**src/rtl/alu_result_writeback_if.sv**
```systemverilog
// ALU result writeback bundle: upstream result push, register-file write port,
// HI/LO, condition flags and occupancy. Master drives results/ack, slave is the stage.
interface alu_result_writeback_if #(
    parameter int DEPTH = 2
);
    localparam int CNT_W = $clog2(DEPTH + 1);

    logic             in_valid;
    logic             in_ready;
    logic [4:0]       in_control;
    logic [3:0]       in_dest;
    logic [63:0]      in_result;
    logic             rf_wr_en;
    logic [3:0]       rf_wr_addr;
    logic [31:0]      rf_wr_data;
    logic             rf_wr_ack;
    logic [31:0]      hi_out;
    logic [31:0]      lo_out;
    logic             flag_z;
    logic             flag_n;
    logic [CNT_W-1:0] count;

    modport master (
        output in_valid, in_control, in_dest, in_result, rf_wr_ack,
        input  in_ready, rf_wr_en, rf_wr_addr, rf_wr_data,
        input  hi_out, lo_out, flag_z, flag_n, count
    );

    modport slave (
        input  in_valid, in_control, in_dest, in_result, rf_wr_ack,
        output in_ready, rf_wr_en, rf_wr_addr, rf_wr_data,
        output hi_out, lo_out, flag_z, flag_n, count
    );
endinterface

```
**src/rtl/alu_result_writeback.sv**
```systemverilog
// Buffers ALU results in a small FIFO and retires them to the register file,
// to HI/LO (MUL/DIV) or discards them (R0), updating zero/negative flags on retire.
module alu_result_writeback #(
    parameter int         DEPTH  = 2,
    parameter logic [4:0] OP_MUL = 5'b01110,
    parameter logic [4:0] OP_DIV = 5'b01111
) (
    input logic                  Clock,
    input logic                  Clear,
    alu_result_writeback_if.slave wb
);
    localparam int PTR_W = $clog2(DEPTH);
    localparam int CNT_W = $clog2(DEPTH + 1);

    typedef struct packed {
        logic [4:0]  control;
        logic [3:0]  dest;
        logic [63:0] result;
    } entry_t;

    typedef enum logic [1:0] {IDLE, WRITE, HILO} state_t;

    entry_t           mem_q [DEPTH];
    entry_t           mem_d [DEPTH];
    logic [PTR_W-1:0] wr_ptr_q, wr_ptr_d, rd_ptr_q, rd_ptr_d;
    logic [CNT_W-1:0] count_q, count_d;
    logic             in_ready_q, in_ready_d;
    state_t           state_q, state_d;
    logic             rf_wr_en_q, rf_wr_en_d;
    logic [3:0]       rf_wr_addr_q, rf_wr_addr_d;
    logic [31:0]      rf_wr_data_q, rf_wr_data_d;
    logic [31:0]      hi_q, hi_d, lo_q, lo_d;
    logic             flag_z_q, flag_z_d, flag_n_q, flag_n_d;

    entry_t head;
    logic   push, pop, head_muldiv;

    always_comb begin
        mem_d        = mem_q;
        wr_ptr_d     = wr_ptr_q;
        rd_ptr_d     = rd_ptr_q;
        count_d      = count_q;
        state_d      = state_q;
        rf_wr_en_d   = rf_wr_en_q;
        rf_wr_addr_d = rf_wr_addr_q;
        rf_wr_data_d = rf_wr_data_q;
        hi_d         = hi_q;
        lo_d         = lo_q;
        flag_z_d     = flag_z_q;
        flag_n_d     = flag_n_q;
        pop          = 1'b0;
        head         = mem_q[rd_ptr_q];
        head_muldiv  = (head.control == OP_MUL) || (head.control == OP_DIV);
        // in_ready is the registered view of occupancy, so a same-cycle pop never frees a slot
        push         = wb.in_valid & in_ready_q;

        if (push) begin
            mem_d[wr_ptr_q] = '{control: wb.in_control, dest: wb.in_dest, result: wb.in_result};
            wr_ptr_d        = wr_ptr_q + PTR_W'(1);
        end

        case (state_q)
            IDLE: begin
                if (count_q != '0) begin
                    if (head_muldiv) begin
                        state_d = HILO;
                    end else if (head.dest != 4'd0) begin
                        rf_wr_addr_d = head.dest;
                        rf_wr_data_d = head.result[31:0];
                        rf_wr_en_d   = 1'b1;
                        state_d      = WRITE;
                    end else begin
                        pop      = 1'b1;
                        flag_z_d = (head.result[31:0] == 32'd0);
                        flag_n_d = head.result[31];
                    end
                end
            end
            WRITE: begin
                if (wb.rf_wr_ack) begin
                    pop        = 1'b1;
                    rf_wr_en_d = 1'b0;
                    flag_z_d   = (head.result[31:0] == 32'd0);
                    flag_n_d   = head.result[31];
                    state_d    = IDLE;
                end
            end
            HILO: begin
                hi_d     = head.result[63:32];
                lo_d     = head.result[31:0];
                pop      = 1'b1;
                flag_z_d = (head.result == 64'd0);
                flag_n_d = head.result[63];
                state_d  = IDLE;
            end
            default: state_d = IDLE;
        endcase

        if (pop) rd_ptr_d = rd_ptr_q + PTR_W'(1);

        if (push && !pop)      count_d = count_q + CNT_W'(1);
        else if (!push && pop) count_d = count_q - CNT_W'(1);

        in_ready_d = (count_d < CNT_W'(DEPTH));
    end

    always_ff @(posedge Clock or negedge Clear) begin
        if (!Clear) begin
            for (int i = 0; i < DEPTH; i++) mem_q[i] <= '0;
            wr_ptr_q     <= '0;
            rd_ptr_q     <= '0;
            count_q      <= '0;
            in_ready_q   <= 1'b0;
            state_q      <= IDLE;
            rf_wr_en_q   <= 1'b0;
            rf_wr_addr_q <= '0;
            rf_wr_data_q <= '0;
            hi_q         <= '0;
            lo_q         <= '0;
            flag_z_q     <= 1'b0;
            flag_n_q     <= 1'b0;
        end else begin
            mem_q        <= mem_d;
            wr_ptr_q     <= wr_ptr_d;
            rd_ptr_q     <= rd_ptr_d;
            count_q      <= count_d;
            in_ready_q   <= in_ready_d;
            state_q      <= state_d;
            rf_wr_en_q   <= rf_wr_en_d;
            rf_wr_addr_q <= rf_wr_addr_d;
            rf_wr_data_q <= rf_wr_data_d;
            hi_q         <= hi_d;
            lo_q         <= lo_d;
            flag_z_q     <= flag_z_d;
            flag_n_q     <= flag_n_d;
        end
    end

    assign wb.in_ready   = in_ready_q;
    assign wb.count      = count_q;
    assign wb.rf_wr_en   = rf_wr_en_q;
    assign wb.rf_wr_addr = rf_wr_addr_q;
    assign wb.rf_wr_data = rf_wr_data_q;
    assign wb.hi_out     = hi_q;
    assign wb.lo_out     = lo_q;
    assign wb.flag_z     = flag_z_q;
    assign wb.flag_n     = flag_n_q;
endmodule

```
**src/flat_wrapper.sv**
```systemverilog
// flat-port wrapper written by rule: the top's interface ports become plain ports
module alu_result_writeback_flat 
#(
    parameter int         DEPTH  = 2,
    parameter logic [4:0] OP_MUL = 5'b01110,
    parameter logic [4:0] OP_DIV = 5'b01111
)
  (Clock, Clear, wb_in_valid, wb_in_control, wb_in_dest, wb_in_result, wb_rf_wr_ack, wb_in_ready, wb_rf_wr_en, wb_rf_wr_addr, wb_rf_wr_data, wb_hi_out, wb_lo_out, wb_flag_z, wb_flag_n, wb_count);
  alu_result_writeback_if #(.DEPTH(DEPTH)) wb_i ();
  input logic Clock;
  input logic Clear;
  input wire logic [$bits(wb_i.in_valid)-1:0] wb_in_valid;
  input wire logic [$bits(wb_i.in_control)-1:0] wb_in_control;
  input wire logic [$bits(wb_i.in_dest)-1:0] wb_in_dest;
  input wire logic [$bits(wb_i.in_result)-1:0] wb_in_result;
  input wire logic [$bits(wb_i.rf_wr_ack)-1:0] wb_rf_wr_ack;
  output wire logic [$bits(wb_i.in_ready)-1:0] wb_in_ready;
  output wire logic [$bits(wb_i.rf_wr_en)-1:0] wb_rf_wr_en;
  output wire logic [$bits(wb_i.rf_wr_addr)-1:0] wb_rf_wr_addr;
  output wire logic [$bits(wb_i.rf_wr_data)-1:0] wb_rf_wr_data;
  output wire logic [$bits(wb_i.hi_out)-1:0] wb_hi_out;
  output wire logic [$bits(wb_i.lo_out)-1:0] wb_lo_out;
  output wire logic [$bits(wb_i.flag_z)-1:0] wb_flag_z;
  output wire logic [$bits(wb_i.flag_n)-1:0] wb_flag_n;
  output wire logic [$bits(wb_i.count)-1:0] wb_count;
  assign wb_i.in_valid = wb_in_valid;
  assign wb_i.in_control = wb_in_control;
  assign wb_i.in_dest = wb_in_dest;
  assign wb_i.in_result = wb_in_result;
  assign wb_i.rf_wr_ack = wb_rf_wr_ack;
  assign wb_in_ready = wb_i.in_ready;
  assign wb_rf_wr_en = wb_i.rf_wr_en;
  assign wb_rf_wr_addr = wb_i.rf_wr_addr;
  assign wb_rf_wr_data = wb_i.rf_wr_data;
  assign wb_hi_out = wb_i.hi_out;
  assign wb_lo_out = wb_i.lo_out;
  assign wb_flag_z = wb_i.flag_z;
  assign wb_flag_n = wb_i.flag_n;
  assign wb_count = wb_i.count;
  alu_result_writeback #(.DEPTH(DEPTH), .OP_MUL(OP_MUL), .OP_DIV(OP_DIV)) u_core (.Clock(Clock), .Clear(Clear), .wb(wb_i));
endmodule
```
**config.mk**
```make
export PLATFORM = ihp-sg13g2
export DESIGN_NAME = alu_result_writeback_flat
export DESIGN_NICKNAME = d
export VERILOG_FILES = /design/src/rtl/alu_result_writeback_if.sv /design/src/rtl/alu_result_writeback.sv /design/src/flat_wrapper.sv
export SDC_FILE = /design/constraint.sdc
export NUM_CORES = 1
export LEC_CHECK = 0
export ABC_AREA = 0
export BUFFER_PORTS_ARGS = -buffer_cell sg13g2_buf_2
export CORE_ASPECT_RATIO = 1.5
export CORE_MARGIN = 17
export CORE_UTILIZATION = 42
export CTS_BUF_LIST = sg13g2_buf_4
export DETAILED_ROUTE_END_ITERATION = 10
export PLACE_DENSITY = 0.67
export SLEW_MARGIN = 30
export SYNTH_ARGS = -nofsm -noshare
export SYNTH_HDL_FRONTEND = slang
export SYNTH_SLANG_ARGS = --single-unit
```
**constraint.sdc**
```tcl
create_clock -name Clock -period 1.2 [get_ports Clock]
set_clock_uncertainty 0.15 [all_clocks]
set_input_delay 0.24 -clock Clock [delete_from_list [all_inputs] [get_ports Clock]]
set_output_delay 0.24 -clock Clock [all_outputs]
set_load 0.05 [all_outputs]
```
**ihp-sg13g2_excerpts/config.mk**
```make
# Some lines of ihp-sg13g2/config.mk
# A value set with ?= is a default, which the design's own settings replace.
export DONT_USE_CELLS += \
sg13g2_lgcp_1 \
sg13g2_sighold \
sg13g2_slgcp_1 \
sg13g2_dfrbp_2
export IO_PLACER_V ?= Metal2
export IO_PLACER_H ?= Metal3
export MIN_ROUTING_LAYER    ?= Metal2
export MAX_ROUTING_LAYER    ?= Metal5
```
**ihp-sg13g2_excerpts/tech.lef**
```lef
# Some lines of ihp-sg13g2/lef/sg13g2_tech.lef
LAYER Metal1
  TYPE ROUTING ;
  DIRECTION HORIZONTAL ;
  PITCH 0.42 ;
  WIDTH 0.16 ;
END Metal1
LAYER Metal2
  TYPE ROUTING ;
  DIRECTION VERTICAL ;
  PITCH 0.48 ;
  WIDTH 0.20 ;
END Metal2
LAYER Metal3
  TYPE ROUTING ;
  DIRECTION HORIZONTAL ;
  PITCH 0.42 ;
  WIDTH 0.20 ;
END Metal3
LAYER Metal4
  TYPE ROUTING ;
  DIRECTION VERTICAL ;
  PITCH 0.48 ;
  WIDTH 0.20 ;
END Metal4
LAYER Metal5
  TYPE ROUTING ;
  DIRECTION HORIZONTAL ;
  PITCH 0.42 ;
  WIDTH 0.20 ;
END Metal5
# Some lines of ihp-sg13g2/lef/sg13g2_stdcell.lef
SITE CoreSite
  CLASS CORE ;
  SIZE 0.48 BY 3.78 ;
END CoreSite
```
**ihp-sg13g2_excerpts/setRC.tcl**
```tcl
# Some lines of ihp-sg13g2/setRC.tcl
# kohm/um and pF/um, for estimates until the routed wires are extracted.
set_layer_rc -layer Metal2 -resistance 2.53519E-03 -capacitance 1.69121E-04
set_layer_rc -layer Metal3 -resistance 1.54329E-03 -capacitance 1.82832E-04
set_layer_rc -layer Metal4 -resistance 6.31424E-04 -capacitance 1.66454E-04
set_layer_rc -layer Metal5 -resistance 6.84051E-04 -capacitance 8.57431E-05
set_wire_rc -signal -resistance 2.07259E-03 -capacitance 1.73072E-04
set_wire_rc -clock -resistance 2.48603E-03 -capacitance 1.44812E-04
```
**ihp-sg13g2_excerpts/cells.lib**
```liberty
/* Excerpt of the cell library that the flow read, with its values unchanged. Cells: for some kinds
   of gate, the type with the most total area after synthesis (run 1). It also covers part of the
   worst setup path after synthesis (run 1). Some of that path's arcs have their delay table, in
   full. Of an arc's conditions, only those that set its delay on the path are kept. Other cells,
   attributes and tables are omitted. */
/* ihp-sg13g2/lib/sg13g2_stdcell_typ_1p20V_25C.lib */
library (sg13g2_stdcell_typ_1p20V_25C) {
  delay_model : table_lookup;
  capacitive_load_unit (1,pf);
  leakage_power_unit : "1pW";
  time_unit : "1ns";
  voltage_unit : "1V";
  nom_temperature : 25;
  nom_voltage : 1.2;
  operating_conditions (sg13g2_stdcell_typ_1p20V_25C) {
    process : 1;
    temperature : 25;
    voltage : 1.2;
  }
  lu_table_template (TIMING_DELAY_7x7ds1) {
    variable_1 : input_net_transition;
    variable_2 : total_output_net_capacitance;
  }
  cell (sg13g2_a21oi_1) {
    area : 9.072;
    cell_leakage_power : 114.477;
    pin (Y) {
      direction : "output";
      function : "!((A1*A2)+B1)";
    }
    pin (A1) {
      direction : "input";
      capacitance : 0.00301392;
    }
    pin (A2) {
      direction : "input";
      capacitance : 0.00304949;
    }
    pin (B1) {
      direction : "input";
      capacitance : 0.00287829;
    }
  }
  cell (sg13g2_a221oi_1) {
    area : 14.5152;
    pin (Y) {
      direction : "output";
      function : "!((A1*A2)+(B1*B2)+C1)";
      timing () {
        related_pin : "B2";
        timing_sense : negative_unate;
        timing_type : combinational;
        when : "(A1 * !A2 * B1 * !C1)";
        cell_fall (TIMING_DELAY_7x7ds1) {
          index_1 ("0.0186, 0.0966, 0.174, 0.3294, 0.6408, 1.263, 2.5074");
          index_2 ("0.001, 0.0234, 0.039, 0.0648, 0.108, 0.18, 0.3");
          values ( \
            "0.0498867, 0.144557, 0.208951, 0.315094, 0.492748, 0.787983, 1.27972", \
            "0.0800068, 0.18212, 0.247017, 0.353326, 0.530963, 0.826473, 1.31815", \
            "0.100425, 0.214726, 0.282057, 0.389489, 0.567224, 0.862767, 1.35506", \
            "0.129374, 0.268733, 0.343758, 0.457696, 0.638548, 0.934714, 1.42675", \
            "0.1694, 0.353987, 0.444873, 0.575019, 0.771857, 1.07811, 1.5724", \
            "0.220905, 0.479876, 0.597688, 0.762222, 0.994104, 1.3355, 1.85523", \
            "0.286116, 0.650508, 0.818112, 1.03769, 1.33628, 1.75066, 2.34459" \
          );
        }
      }
    }
    pin (A1) {
      direction : "input";
      capacitance : 0.00296655;
    }
    pin (A2) {
      direction : "input";
      capacitance : 0.00300247;
    }
    pin (B1) {
      direction : "input";
      capacitance : 0.00292453;
    }
    pin (B2) {
      direction : "input";
      capacitance : 0.00302059;
    }
    pin (C1) {
      direction : "input";
      capacitance : 0.0028559;
    }
  }
  cell (sg13g2_and2_1) {
    area : 9.072;
    cell_leakage_power : 137.61;
    pin (X) {
      direction : "output";
      function : "(A*B)";
    }
    pin (A) {
      direction : "input";
      capacitance : 0.00254256;
    }
    pin (B) {
      direction : "input";
      capacitance : 0.00253612;
    }
  }
  cell (sg13g2_buf_4) {
    area : 14.5152;
    pin (X) {
      direction : "output";
      function : "A";
      timing () {
        related_pin : "A";
        timing_sense : positive_unate;
        timing_type : combinational;
        cell_fall (TIMING_DELAY_7x7ds1) {
          index_1 ("0.0186, 0.0966, 0.174, 0.3294, 0.6408, 1.263, 2.5074");
          index_2 ("0.001, 0.0936, 0.156, 0.2592, 0.432, 0.72, 1.2");
          values ( \
            "0.0624446, 0.126646, 0.162059, 0.219971, 0.3164, 0.47678, 0.744084", \
            "0.0998451, 0.165055, 0.200625, 0.258456, 0.354944, 0.515315, 0.782426", \
            "0.124525, 0.191821, 0.227359, 0.285247, 0.381483, 0.541902, 0.809068", \
            "0.159644, 0.231784, 0.267445, 0.325087, 0.421314, 0.581694, 0.848629", \
            "0.206049, 0.287523, 0.324136, 0.381138, 0.476863, 0.636349, 0.903047", \
            "0.260422, 0.356317, 0.393672, 0.451581, 0.546171, 0.704788, 0.970741", \
            "0.316414, 0.433542, 0.476436, 0.536923, 0.632485, 0.792146, 1.05667" \
          );
        }
      }
    }
    pin (A) {
      direction : "input";
      capacitance : 0.00370215;
    }
  }
  cell (sg13g2_dfrbpq_1) {
    area : 48.9888;
    cell_leakage_power : 510.516;
    pin (Q) {
      direction : "output";
      function : "IQ";
    }
    pin (CLK) {
      direction : "input";
      capacitance : 0.00276968;
    }
    pin (D) {
      direction : "input";
      capacitance : 0.00141962;
    }
    pin (RESET_B) {
      direction : "input";
      capacitance : 0.00508666;
    }
    ff (IQ,IQN) {
      clear : "RESET_B'";
      clocked_on : "CLK";
      next_state : "D";
    }
  }
  cell (sg13g2_mux2_1) {
    area : 18.144;
    cell_leakage_power : 246.339;
    pin (X) {
      direction : "output";
      function : "(!S*A0)+(S*A1)";
    }
    pin (A0) {
      direction : "input";
      capacitance : 0.00278055;
    }
    pin (A1) {
      direction : "input";
      capacitance : 0.00288461;
    }
    pin (S) {
      direction : "input";
      capacitance : 0.00505031;
    }
  }
  cell (sg13g2_nor2_1) {
    area : 7.2576;
    cell_leakage_power : 82.9235;
    pin (Y) {
      direction : "output";
      function : "!(A+B)";
    }
    pin (A) {
      direction : "input";
      capacitance : 0.00304068;
    }
    pin (B) {
      direction : "input";
      capacitance : 0.00291906;
    }
  }
  cell (sg13g2_nor2b_2) {
    area : 12.7008;
    pin (Y) {
      direction : "output";
      function : "!(A+!B_N)";
      timing () {
        related_pin : "B_N";
        timing_sense : positive_unate;
        timing_type : combinational;
        cell_fall (TIMING_DELAY_7x7ds1) {
          index_1 ("0.0186, 0.0966, 0.174, 0.3294, 0.6408, 1.263, 2.5074");
          index_2 ("0.001, 0.0468, 0.078, 0.1296, 0.216, 0.36, 0.6");
          values ( \
            "0.0700496, 0.129777, 0.165906, 0.225027, 0.323606, 0.48757, 0.760409", \
            "0.10684, 0.167617, 0.203814, 0.262942, 0.361491, 0.525297, 0.798196", \
            "0.131482, 0.193655, 0.229943, 0.288948, 0.387458, 0.551188, 0.823979", \
            "0.167015, 0.232196, 0.268586, 0.327501, 0.425947, 0.58955, 0.86224", \
            "0.215332, 0.287361, 0.323522, 0.382323, 0.480558, 0.643812, 0.916196", \
            "0.274089, 0.357559, 0.395418, 0.454866, 0.552959, 0.715062, 0.986886", \
            "0.34411, 0.448151, 0.490401, 0.55192, 0.649445, 0.813403, 1.08365" \
          );
        }
      }
    }
    pin (A) {
      direction : "input";
      capacitance : 0.00567165;
    }
    pin (B_N) {
      direction : "input";
      capacitance : 0.00268047;
    }
  }
}
```
# == Word-level counts from Yosys, hierarchy flattened ==
# Index checks and enable logic that the tools add are counted.
# totals
reg_bits,256
latchBits,0
ram_bits,0
romBits,0
inputBits,77
elab_cells,90
mem_count,0
# classes
add_sub_neg,4
mul,0
n_div,0
order_cmp,4
eq_ne,10
shift,0
mux,33
n_bitwise,4
reduce_logical,17
# ops
op,n
2-to-1 mux 73 bit,4
bitwise mux 146 bit,1
demux 73 bit (select 1 bit),1
zero test 64 bit,1
zero test 32 bit,1
2-to-1 mux 1 bit,16
2-to-1 mux 2 bit,6
"equality test 5 x 4 -> 1 bit, second input constant",2
AND reduction 5 bit,2
one-hot mux 1 bit (3 select lines),3
"!= test 2 bit, second input constant",3
"greater-or-equal comparator 2 bit, second input constant",2
"!= test 2 x 1 -> 1 bit, second input constant",2
NOT 1 -> 2 bit,2
one-hot mux 2 bit (2 select lines),1
AND reduction 4 bit,1
nonzero test 2 bit,2
nonzero test 4 bit,1
logical AND 1 bit,3
"!= test 3 x 1 -> 1 bit, second input constant",1
AND reduction 3 bit,1
nonzero test 3 bit,1
"adder 1 bit, second input constant",2
"adder 2 x 1 -> 2 bit, second input constant",1
11 further kinds,12

# == Depth between registers and ports, before layout ==
# Gate-level depths: netlist (run 1).
# logic_depth
depth_word,13
mapped_depth,9

# == Worst setup path after synthesis (run 1) ==
# No wires, ideal clock.
# synth_timing
kind,register to register
from,"register u_core.count_q[1], in the netlist u_core.wb.count[1]"
to,"register u_core.count_q[1], in the netlist u_core.wb.count[1]"
setup_time_ns,0.124
arrival_ns,1.137
t_required_ns,0.926
slack_ns,-0.211
path_stages_with_launch,8
period_less_slack_ns,1.411
path_cell_list,dfrbpq_1 buf_2 nor2_2 nor4_2 a221oi_1 buf_4 nor2b_2 or4_1
# synth_via
elab_chain_len,6
word_cells_on_any_way,10
cone_classes,2 x add/sub; 4 x mux; 4 x reduce/logical
# synth_rtl
item,line,rtl
"start, declared",alu_result_writeback.sv:26,"logic [CNT_W-1:0] count_q, count_d;"
"start signal, assigned",alu_result_writeback.sv:126,count_q <= count_d;
nonzero test 2 bit,alu_result_writeback.sv:64,if (count_q != '0) begin
2-to-1 mux 1 bit,alu_result_writeback.sv:64,
one-hot mux 1 bit (3 select lines),alu_result_writeback.sv:62,case (state_q)
logical AND 1 bit / zero test 1 bit (equally long branches),"alu_result_writeback.sv:102, alu_result_writeback.sv:101",
2-to-1 mux 2 bit / logical AND 1 bit (equally long branches),"alu_result_writeback.sv:102, alu_result_writeback.sv:101",
2-to-1 mux 2 bit (*),alu_result_writeback.sv:101,if (push && !pop) count_d = count_q + CNT_W'(1);
net u_core.count_d[1],alu_result_writeback.sv:26,
# Mark *: on every way through the listed nets, which the timed path passes. The rest lies on a longest branch.
# A chain may end at the register's enable or synchronous reset.

# == Worst setup path in the final report (run 1) ==
# layout_timing
from,register u_core.rd_ptr_q
to,"register u_core.count_q[1], in the netlist u_core.wb.count[1]"
# layout_via
elab_chain_len,12
word_cells_on_any_way,17
cone_classes,2 x eq/ne; 9 x mux; 1 x bitwise; 5 x reduce/logical
# layout_rtl
item,line,rtl
"start, declared",alu_result_writeback.sv:25,"logic [PTR_W-1:0] wr_ptr_q, wr_ptr_d, rd_ptr_q, rd_ptr_d;"
"start signal, assigned",alu_result_writeback.sv:125,rd_ptr_q <= rd_ptr_d;
NOT 1 -> 2 bit (not written as such) (*),alu_result_writeback.sv:52,head = mem_q[rd_ptr_q];
2-to-1 mux 73 bit (not written as such) (*) (3 in a row),alu_result_writeback.sv:52,
equality test 5 x 4 -> 1 bit / nonzero test 4 bit (equally long branches),"alu_result_writeback.sv:53, alu_result_writeback.sv:67",
logical OR 1 bit / 2-to-1 mux 1 bit (equally long branches),"alu_result_writeback.sv:53, alu_result_writeback.sv:67",
2-to-1 mux 1 bit (*),alu_result_writeback.sv:65,if (head_muldiv) begin
2-to-1 mux 1 bit (*),alu_result_writeback.sv:64,
one-hot mux 1 bit (3 select lines) (*),alu_result_writeback.sv:62,
logical AND 1 bit / zero test 1 bit (equally long branches),"alu_result_writeback.sv:102, alu_result_writeback.sv:101",
2-to-1 mux 2 bit / logical AND 1 bit (equally long branches),"alu_result_writeback.sv:102, alu_result_writeback.sv:101",
2-to-1 mux 2 bit (*),alu_result_writeback.sv:101,
net u_core.count_d[1],alu_result_writeback.sv:26,
# Mark *: on every way through the listed nets, which the timed path passes. The rest lies on a longest branch. The select of a mux whose other input is x is not followed.

# == Use of the excerpt's cells after synthesis (run 1) ==
# synth_cell_usage
cell_type,n,area_um2
dfrbpq_1,254,12443.2
mux2_1,145,2630.9
a21oi_1,134,1215.6
and2_1,68,616.9
nor2_1,69,500.8
buf_4,5,72.6
nor2b_2,3,38.1
a221oi_1,2,29.0
types not in the excerpt (23),206,1988.5
all cells,886,19535.6

# == Slew, load and delay along the worst setup path after synthesis (run 1) ==
# No wires, ideal clock.
# synth_launch
kind,register to register
launch_clock_arrival_ns,0.0000
# synth_arcs
cell_type,arc,edge_in_out,input_transition_ns,fanout,load_cap_pF,cell_delay_ns
dfrbpq_1,CLK->Q,rise->rise,0.0000,2,0.0527,0.2938
buf_2,A->X,rise->rise,0.2204,6,0.0210,0.1604
nor2_2,B->Y,rise->fall,0.0603,2,0.0088,0.0433
nor4_2,B->Y,fall->rise,0.0712,2,0.0062,0.1550
a221oi_1,B2->Y,rise->fall,0.1163,1,0.0036,0.0972
buf_4,A->X,fall->fall,0.0784,6,0.0292,0.1109
nor2b_2,B_N->Y,fall->fall,0.0386,2,0.0056,0.0855
or4_1,A->X,fall->fall,0.0281,1,0.0014,0.1912
# synth_capture
arrival_ns,1.1373
t_required_ns,0.9260
slack_ns,-0.2112

==> results of run 1 <==
-- layout make-up --
class                      count  area (µm²)  area share
sequential                   254       12500       0.450
inverter                       7        52.6     0.00190
multi-input combinational    569        6850       0.247
clock inverter                28         172     0.00622
timing repair buffer         558        7340       0.265
clock buffer                  57         827      0.0299
-- critical path: cells and delay by family (launching register included) --
kind / cells / cell delay, ns
buffers and inverters: 3 / 0.29
AO/OA/AOI/OAI: 2 / 0.21
flip-flops: 1 / 0.20
AND/OR/NAND/NOR: 4 / 0.45
-- state kept, by name (all words and copies together), names as in the netlist --
register and count:
u_core.wb.rf_wr_data 32, u_core.wb.rf_wr_addr 4, u_core.wr_ptr_q 1, u_core.wb.in_ready 1
u_core.rd_ptr_q 1, u_core.wb.count 2, u_core.wb.flag_z 1, u_core.wb.lo_out 32
u_core.wb.hi_out 32, u_core.state_q 2, u_core.wb.flag_n 1, u_core.wb.rf_wr_en 1
u_core.mem_q 144
-- worst paths after layout --
path                                       endpoint  slack [ns]  cells after the start
max in group asynchronous      u_core.wb.lo_out[14]        0.54                      4
min in group Clock               u_core.wb.count[0]        0.09                      5
hold / removal                     u_core.mem_q[81]        0.06                      3
setup reg to reg                 u_core.wb.count[1]       -0.22                      9
setup / recovery                 u_core.wb.count[1]       -0.22                      9
hold reg to reg            u_core.wb.rf_wr_data[22]        0.14                      2
-- cells by family after synthesis --
logic type	share of synthesized area
flip-flops	0.637
multiplexers	0.137
AO/OA/AOI/OAI	0.0830
XOR/XNOR	0.00297
buffers and inverters	0.0308
AND/OR/NAND/NOR	0.110
-- cell usage after synthesis, types with 3 or more instances --
master	n	area (µm²)
dfrbpq_1	254	12400
mux2_1	145	2630
a21oi_1	134	1220
nor2_1	69	501
and2_1	68	617
nand2_1	39	283
o21ai_1	39	354
nor4_1	34	370
buf_2	33	299
buf_1	15	109
inv_1	6	32.7
nand4_1	6	65.3
nor3_1	6	54.4
buf_4	5	72.6
and4_1	4	58.1
xnor2_1	4	58.1
buf_8	3	70.8
nand3_1	3	27.2
nor2b_2	3	38.1
-- metrics by stage --
step / total power [mW] / setup TNS, ns / worst slack, ns / util / instance area (µm²)
after floorplan: 26.6 / -0.0863 / -0.0578 / - / 19600
after global placement: 31.6 / -12.30 / -0.300 / 0.513 / 23500
after detailed placement: 31.9 / -15.28 / -0.303 / 0.513 / 23500
after CTS: 37.4 / -5.48 / -0.202 / 0.576 / 26400
after global routing: 40.8 / -11.38 / -0.285 / 0.605 / 27700
final: 39.0 / -5.75 / -0.223 / 0.605 / 27700
-- repair_timing --
action                                  4_1_cts  5_1_grt
gates resized for setup                      79      199
endpoints found under the setup margin      103      252
hold endpoints to repair                    146        0
hold buffers                                 74        0
setup buffers                                11        8
pin swaps                                    16        5
-- routing by layer --
layer | part of all wire | global-route usage
Metal2 | 0.58 | 0.243
Metal5 | 0 | 0
Metal3 | 0.40 | 0.127
Metal4 | 0.024 | 0.00155
-- power by group through the flow --
stage          Combinational (mW)  Sequential [mW]  Clock, mW
2_1_floorplan                5.33             21.3          0
3_3_place_gp                 12.9             18.7          0
3_5_place_dp                 13.1             18.8          0
4_1_cts                      14.7             18.7       3.94
5_1_grt                      17.3             19.2       4.30
6_report                     16.2             18.9       3.90
==> flow_summary.json, run 1 <==
{
  "layout.cells.non_filler": 1473,
  "cp_data_required_time_ns": 1.32,
  "dieWidth_um": 210,
  "fillers": 2205,
  "slowest_delay_ns": 0.20,
  "hold_slack_ns": 0.0577,
  "power.leakage_nw": 1390,
  "nNetsFinal": 1518,
  "grt.overflow.total": 0,
  "clk_pin_slew_ns": 0.05,
  "grtUsageTotal": 0.0896,
  "cts_tree": "done",
  "drv_fanout": 0,
  "viasPerCell": 5.74,
  "place_congestion": 0.519,
  "syn_area_um2": 19500,
  "start_kind": "flop",
  "power_density_nw_per_um2": 1410,
  "wl_metal3_um": 17000,
  "routed_wl_um": 43100,
  "ys_seq_area_frac": 0.637,
  "setup.worst_path.class": "reg2reg",
  "hpwl_um": 32800,
  "io_buffers": 181,
  "core_area_um2": 45800,
  "tapcell.inserted": 0,
  "io_pins": 183,
  "antenna_found_initial": 0,
  "endpoint_kind": "flop",
  "synth_nets": 963,
  "drc": 0,
  "cp_max_fo": 7,
  "cts_max_path_buffers": 3,
  "p_seq_frac": 0.485,
  "n_antenna_cell": 0,
  "critPathSlowestCell": "dfrbpq_2",
  "die_h_um": 298,
  "fmax_mhz": 703,
  "placementRows": 69,
  "synth_ff_type": "dfrbpq_1",
  "rsz0062_at_grt": "true",
  "worstPathArrival_ns": 1.55,
  "drt-metal2-wl_um": 25000,
  "slew_headroom": 0.883,
  "crit_path_frequent_cell": "buf_8",
  "final_layout_size_suffix_gt1_frac": 0.320,
  "drt_first_pass_iters": 4,
  "layout_common_cells": "dfrbpq_1, buf_1, buf_2",
  "hold_violations": 0,
  "combPwrFrac": 0.415,
  "clock_sinks": 254,
  "ys_warn_count": 1,
  "ant_nets": 0,
  "netlist_instances": 886,
  "drtIter0Drc": 366,
  "grt_pass1_wl_um": 64900,
  "cts-root-buf": "buf_4",
  "dieArea_um2": 62600,
  "placed_cells": 1298,
  "cts_made_buffers": 51,
  "power.net_switching_mw": 11.6,
  "synth_cell_types": 31,
  "power.share.switching": 0.297,
  "p_int_mw": 27.4,
  "worstMarginPinSlew_ns": 0.292,
  "final_common_cell": "dfrbpq_1",
  "synth_seq_cells": 254,
  "reg2reg_from": "u_core.rd_ptr_q",
  "grt_pass1_vias": 9028,
  "htreeDepth": 3,
  "status": "complete, but fails checks",
  "maxCapViolCount": 0,
  "period_needed_ns": 1.42,
  "failed_checks": "setup timing",
  "fin_ws_ns": -0.223,
  "routed-via-count": 8455,
  "hp-class": "in2async",
  "p_clk_frac": 0.100,
  "grt_max_degree": 9,
  "slew_violations": 0,
  "insertion_delay_ns": 0.40,
  "wire_per_inst_um": 29.3,
  "start_util": 0.426,
  "peakVddDrop_v": 0.0163,
  "area_growth_syn_to_layout_pct": 41.8,
  "setup_viol": 49,
  "synth.avg_cell_area_um2": 22.0,
  "crit_chain": "buf_8 > nand2b_1 > nor4_2 > a21o_1 > a221oi_1 > buf_2 > buf_8 > nor2b_2 > or4_1",
  "period_share": 1.19,
  "setup.worst_path.start": "u_core.rd_ptr_q",
  "routed-wl-metal4_um": 1050
}
No activity file was read; power rests on OpenSTA's default activity.
==> inputs of run 2 (changes only) <==
==> constraint.sdc (replaced) <==
create_clock -name Clock -period 1.2 [get_ports Clock]
set_clock_uncertainty 0.15 [all_clocks]
set_input_delay 0.12 -clock Clock [delete_from_list [all_inputs] [get_ports Clock]]
set_output_delay 0.12 -clock Clock [all_outputs]
set_load 0.05 [all_outputs]
==> run 2 against run 1 <==
Net effect: the flow still finishes with violations (setup timing); wire length increased by 1.6%; sequential share of layout area rose by 0.23 points; critical path depth shrank 3; critical endpoint is now u_core.wb.flag_z; largest cell class unchanged.
==> flow_summary.json, run 2 (synthesized netlist as in run 1, its figures left out) <==
{
  "start_kind": "flop",
  "p_clk_frac": 0.102,
  "die_h_um": 298,
  "power.share.switching": 0.303,
  "routed-via-count": 8577,
  "p_seq_frac": 0.490,
  "clk_pin_slew_ns": 0.05,
  "final_common_cell": "dfrbpq_1",
  "endpoint_kind": "flop",
  "combPwrFrac": 0.408,
  "drtIter0Drc": 430,
  "cp_max_fo": 2,
  "ant_nets": 0,
  "largest-register": "u_core.mem_q",
  "viasPerCell": 5.76,
  "tns_ns": -7.38,
  "peakVddDrop_v": 0.0165,
  "finalInstanceArea_um2": 27500,
  "dp_slack_ns": -0.289,
  "largest_reg_flops": 144,
  "slew_headroom": 0.881,
  "drv_fanout": 0,
  "insertion_delay_ns": 0.39,
  "cts_tree": "done",
  "grt.overflow.total": 0,
  "period_share": 1.19,
  "place_area_um2": 23300,
  "layout_common_cells": "dfrbpq_1, buf_2, buf_1",
  "place_congestion": 0.519,
  "power.leakage_nw": 1400,
  "tapcell.inserted": 0,
  "drt-metal2-wl_um": 25400,
  "placementRows": 69,
  "worstMarginPinSlew_ns": 0.298,
  "rsz0062_at_grt": "true",
  "routed-wl-metal4_um": 942,
  "slew_violations": 0,
  "fmax_mhz": 699,
  "power_density_nw_per_um2": 1390,
  "fillers": 2212,
  "nNetsFinal": 1537,
  "worstPathArrival_ns": 1.55,
  "hpwl_um": 33000,
  "io_buffers": 181,
  "period_needed_ns": 1.43,
  "n_antenna_cell": 0,
  "wl_metal3_um": 17400,
  "failed_checks": "setup timing",
  "grt_max_degree": 9,
  "drc": 0,
  "top_layer": "Metal4",
  "wire_per_inst_um": 29.4,
  "area_growth_syn_to_layout_pct": 41.0,
  "grt_pass1_wl_um": 65800,
  "dieArea_um2": 62600,
  "io_pins": 183,
  "power_mw": 38.3,
  "status": "complete, but fails checks",
  "grt_pass1_vias": 9223,
  "power.net_switching_mw": 11.6,
  "setup.worst_path.class": "reg2reg",
  "htreeDepth": 3,
  "maxCapViolCount": 0,
  "routed_wl_um": 43800,
  "cts_max_path_buffers": 3,
  "clock_sinks": 254,
  "cts_made_buffers": 51,
  "start_util": 0.426,
  "drt_first_pass_iters": 4,
  "fin_ws_ns": -0.231,
  "hp-class": "reg2reg",
  "grtUsageTotal": 0.0906,
  "p_int_mw": 26.7,
  "core_area_um2": 45800,
  "cp_data_required_time_ns": 1.32,
  "dieWidth_um": 210,
  "hold_violations": 0,
  "cts-root-buf": "buf_4",
  "antenna_found_initial": 0,
  "setup_viol": 76,
  "final_layout_size_suffix_gt1_frac": 0.319
}
==> run 2: cell types whose count changed in the layout (fill, tap and decap cells not counted), moves of 3 or more <==
cell      change
buf_4        -52
nand2_2       -3
buf_16        +5
buf_8        -14
dfrbpq_2      -4
inv_2         -3
buf_2        +70
nand2_1       +3
buf_1         +9
inv_4         +3
dfrbpq_1      +4
==> run 2: critical path, cell delays in order, from the launching register on <==
cell      delay [ns]
dfrbpq_1        0.18
nor4_1          0.25
nand4_1         0.23
nor3_1          0.17
nor4_2          0.09
a221oi_1        0.10
mux2_1          0.13
==> run 2: power groups by stage <==
stage / sequential (mW) / clock (mW) / combinational, mW
global route: 19.1 / 4.33 / 16.7
detailed placement: 18.8 / 0 / 12.8
floorplan: 21.3 / 0 / 5.33
global placement: 18.7 / 0 / 12.6
CTS: 18.8 / 3.95 / 14.7
finish: 18.8 / 3.92 / 15.7
==> run 2: layer usage <==
metal | vias up | global-route usage
Metal2 | 3944 | 0.246
Metal1 | 4521 | -
Metal5 | - | 0
Metal3 | 112 | 0.128
Metal4 | 0 | 0.00261
==> run 2: repair_timing <==
action | 4_1_cts | 5_1_grt
gates cloned | 0 | 0
setup buffers | 10 | 17
hold buffers | 75 | 0
endpoints found under the hold margin | 176 | 0
endpoints found under the setup margin | 118 | 183
resized for setup | 121 | 110
pin swaps | 15 | 12
==> run 2: metrics by stage <==
step | hold WS [ns] | util | instances
2_1_floorplan | 0.0499 | - | 886
3_3_place_gp | 0.120 | 0.510 | 1308
3_5_place_dp | 0.125 | 0.510 | 1308
4_1_cts | 0.119 | 0.578 | 1476
5_1_grt | 0.0974 | 0.601 | 1490
6_report | 0.134 | 0.601 | 1490
==> run 2: path summary, 6_finish.rpt <==
path                                          start  cells after the start                       end  slack [ns]
hold / removal             u_core.wb.rf_wr_data[22]                      2  u_core.wb.rf_wr_data[22]        0.13
max in group asynchronous                     Clear                      5  u_core.wb.rf_wr_data[23]        0.29
setup / recovery                   u_core.mem_q[49]                      6          u_core.wb.flag_z       -0.23
hold reg to reg            u_core.wb.rf_wr_data[22]                      2  u_core.wb.rf_wr_data[22]        0.13
min in group asynchronous                     Clear                      3      u_core.wb.hi_out[17]        0.23
setup reg to reg                   u_core.mem_q[49]                      6          u_core.wb.flag_z       -0.23
==> run 2: cell type report <==
type | instances | area (µm²) | area share
Multi-Input combinational cell | 569 | 6840 | 0.248
Clock inverter | 26 | 172 | 0.00626
Inverter | 7 | 52.6 | 0.00191
Sequential cell | 254 | 12500 | 0.452
Clock buffer | 57 | 827 | 0.0300
Timing Repair Buffer | 577 | 7200 | 0.261
==> inputs of run 3 (changes only) <==
==> constraint.sdc (replaced) <==
create_clock -name Clock -period 1.2 [get_ports Clock]
set_clock_uncertainty 0.15 [all_clocks]
set_input_delay 0.06 -clock Clock [delete_from_list [all_inputs] [get_ports Clock]]
set_output_delay 0.06 -clock Clock [all_outputs]
set_load 0.05 [all_outputs]
==> run 3 against run 2 <==
Net effect: sequential share of layout area rose by 0.80 points; clock power barely moved; worst hold slack got worse by 0.044 ns; largest cell class unchanged; the flow still finishes with violations (setup timing); register-to-register slack barely moved; cell count fell by 0.67%.
==> flow_summary.json, run 3 (synthesized netlist as in run 1, its figures left out) <==
{
  "peakVddDrop_v": 0.0140,
  "setup.worst_path.class": "reg2reg",
  "grt_pass1_vias": 9093,
  "dieWidth_um": 210,
  "setup.worst_path.end": "u_core.wb.count[1]",
  "ff2ff_path_depth": 9,
  "core_area_um2": 45800,
  "clk_pin_slew_ns": 0.05,
  "r2r_slack_ns": -0.23,
  "cp_data_required_time_ns": 1.33,
  "setup_viol": 43,
  "grt_pass1_wl_um": 65900,
  "power_density_nw_per_um2": 1390,
  "wl_metal3_um": 17400,
  "drc": 0,
  "grt.overflow.total": 0,
  "n_antenna_cell": 0,
  "grtUsageTotal": 0.0910,
  "hpwl_um": 33500,
  "tapcell.inserted": 0,
  "insertion_delay_ns": 0.39,
  "antenna_found_initial": 0,
  "maxCapViolCount": 0,
  "cts_max_path_buffers": 3,
  "wire_per_inst_um": 29.5,
  "placementRows": 69,
  "fmax_mhz": 699,
  "reg2reg_from": "u_core.rd_ptr_q",
  "grt.metal4_usage": 0.00134,
  "htreeDepth": 3,
  "status": "complete, but fails checks",
  "hold_violations": 0,
  "cts_made_buffers": 51,
  "final_common_cell": "dfrbpq_1",
  "drt_first_pass_iters": 4,
  "worstPathArrival_ns": 1.56,
  "nNetsFinal": 1523,
  "top_usage_layer": "Metal2",
  "final_layout_size_suffix_gt1_frac": 0.305,
  "ant_nets": 0,
  "io_buffers": 181,
  "start_util": 0.426,
  "start_kind": "flop",
  "rsz0062_at_grt": "true",
  "regToRegEndpoint": "u_core.wb.count[1]",
  "largest_reg_flops": 144,
  "drtIter0Drc": 440,
  "power_mw": 37.6,
  "area_growth_syn_to_layout_pct": 38.5,
  "die_h_um": 298,
  "setup.worst_path.start": "u_core.rd_ptr_q",
  "failed_checks": "setup timing",
  "hold_slack_ns": 0.0895,
  "gr-usage-metal3": 0.129,
  "use_metal2": 0.247,
  "slew_headroom": 0.882,
  "fin_ws_ns": -0.231,
  "drt-metal2-wl_um": 25600,
  "cts_tree": "done",
  "largest-register": "u_core.mem_q",
  "fillers": 2286,
  "routed_wl_um": 43600,
  "cp_max_fo": 7,
  "period_needed_ns": 1.43,
  "power.leakage_nw": 1410,
  "worstMarginPinSlew_ns": 0.295,
  "slew_violations": 0,
  "grt_max_degree": 9,
  "dieArea_um2": 62600,
  "routed-via-count": 8506,
  "clock_sinks": 254,
  "routed-wl-metal4_um": 582,
  "period_share": 1.19,
  "drv_fanout": 0,
  "cts-root-buf": "buf_4",
  "viasPerCell": 5.75,
  "endpoint_kind": "flop",
  "hp-class": "in2reg",
  "layout_common_cells": "dfrbpq_1, buf_2, buf_1",
  "place_congestion": 0.516,
  "io_pins": 183
}
[run 3: cell types whose count changed in the layout (fill, tap and decap cells not counted), sizes merged]
cell,delta
buf,-14
inv,+4
[run 3: repair_timing]
item,4_1_cts,5_1_grt
hold buffers,75,0
setup buffers,5,16
pin swaps,10,15
endpoints found under the setup margin,101,200
endpoints found under the hold margin,182,0
resized for setup,44,104
[run 3: area by class of cell]
type	count	area, µm²	share of cell area
clock buffers	57	827	0.0306
clock inverters	30	187	0.00691
inverters	7	52.6	0.00194
multi-input cells	569	6810	0.252
flip-flops and latches	254	12500	0.460
repair buffers	563	6740	0.249
[run 3: how the worst min path moves through the flow]
stage                                 from            endpoint  slack, ns  depth (start not counted)
after floorplan               wb_rf_wr_ack  u_core.wb.rf_wr_en      -0.01                          1
after detailed placement     wb_in_dest[1]   u_core.mem_q[138]        0.1                          3
after global placement       wb_in_dest[1]   u_core.mem_q[138]        0.1                          3
after global routing      wb_in_result[46]   u_core.mem_q[119]       0.05                          3
final                     wb_in_result[60]   u_core.mem_q[133]       0.09                          3
after CTS                 wb_in_result[51]   u_core.mem_q[124]       0.07                          3
[run 3: critical path, cell delays in order (launching register included)]
cell      delay, ns
dfrbpq_2       0.20
buf_8          0.09
nand2b_1       0.07
nor4_2         0.11
a21o_1         0.13
a221oi_1       0.09
buf_2          0.12
buf_8          0.08
nor2b_2        0.09
or4_1          0.20
[run 3: report_power, final]
part / internal, mW / switching (mW)
combinational: 7.15 / 7.77
sequential: 17.2 / 1.53
clock: 1.84 / 2.07
total: 26.2 / 11.4
[run 3: per-layer routing]
| metal | part of all wire | vias up |
|---|---|---|
| Metal1 | - | 4508 |
| Metal2 | 0.59 | 3901 |
| Metal3 | 0.40 | 93 |
| Metal4 | 0.013 | 4 |
| Metal5 | 0.00083 | - |
[run 3: stage by stage]
stage | util | setup TNS, ns | cells | worst slack, ns | instance area, µm²
floorplan | - | -0.0863 | 886 | -0.0578 | 19600
global placement | 0.516 | -10.91 | 1297 | -0.314 | 23600
detailed placement | 0.516 | -12.93 | 1298 | -0.345 | 23700
CTS | 0.571 | -7.71 | 1465 | -0.216 | 26200
global route | 0.591 | -10.32 | 1480 | -0.296 | 27100
finish | 0.591 | -6.90 | 1480 | -0.231 | 27100
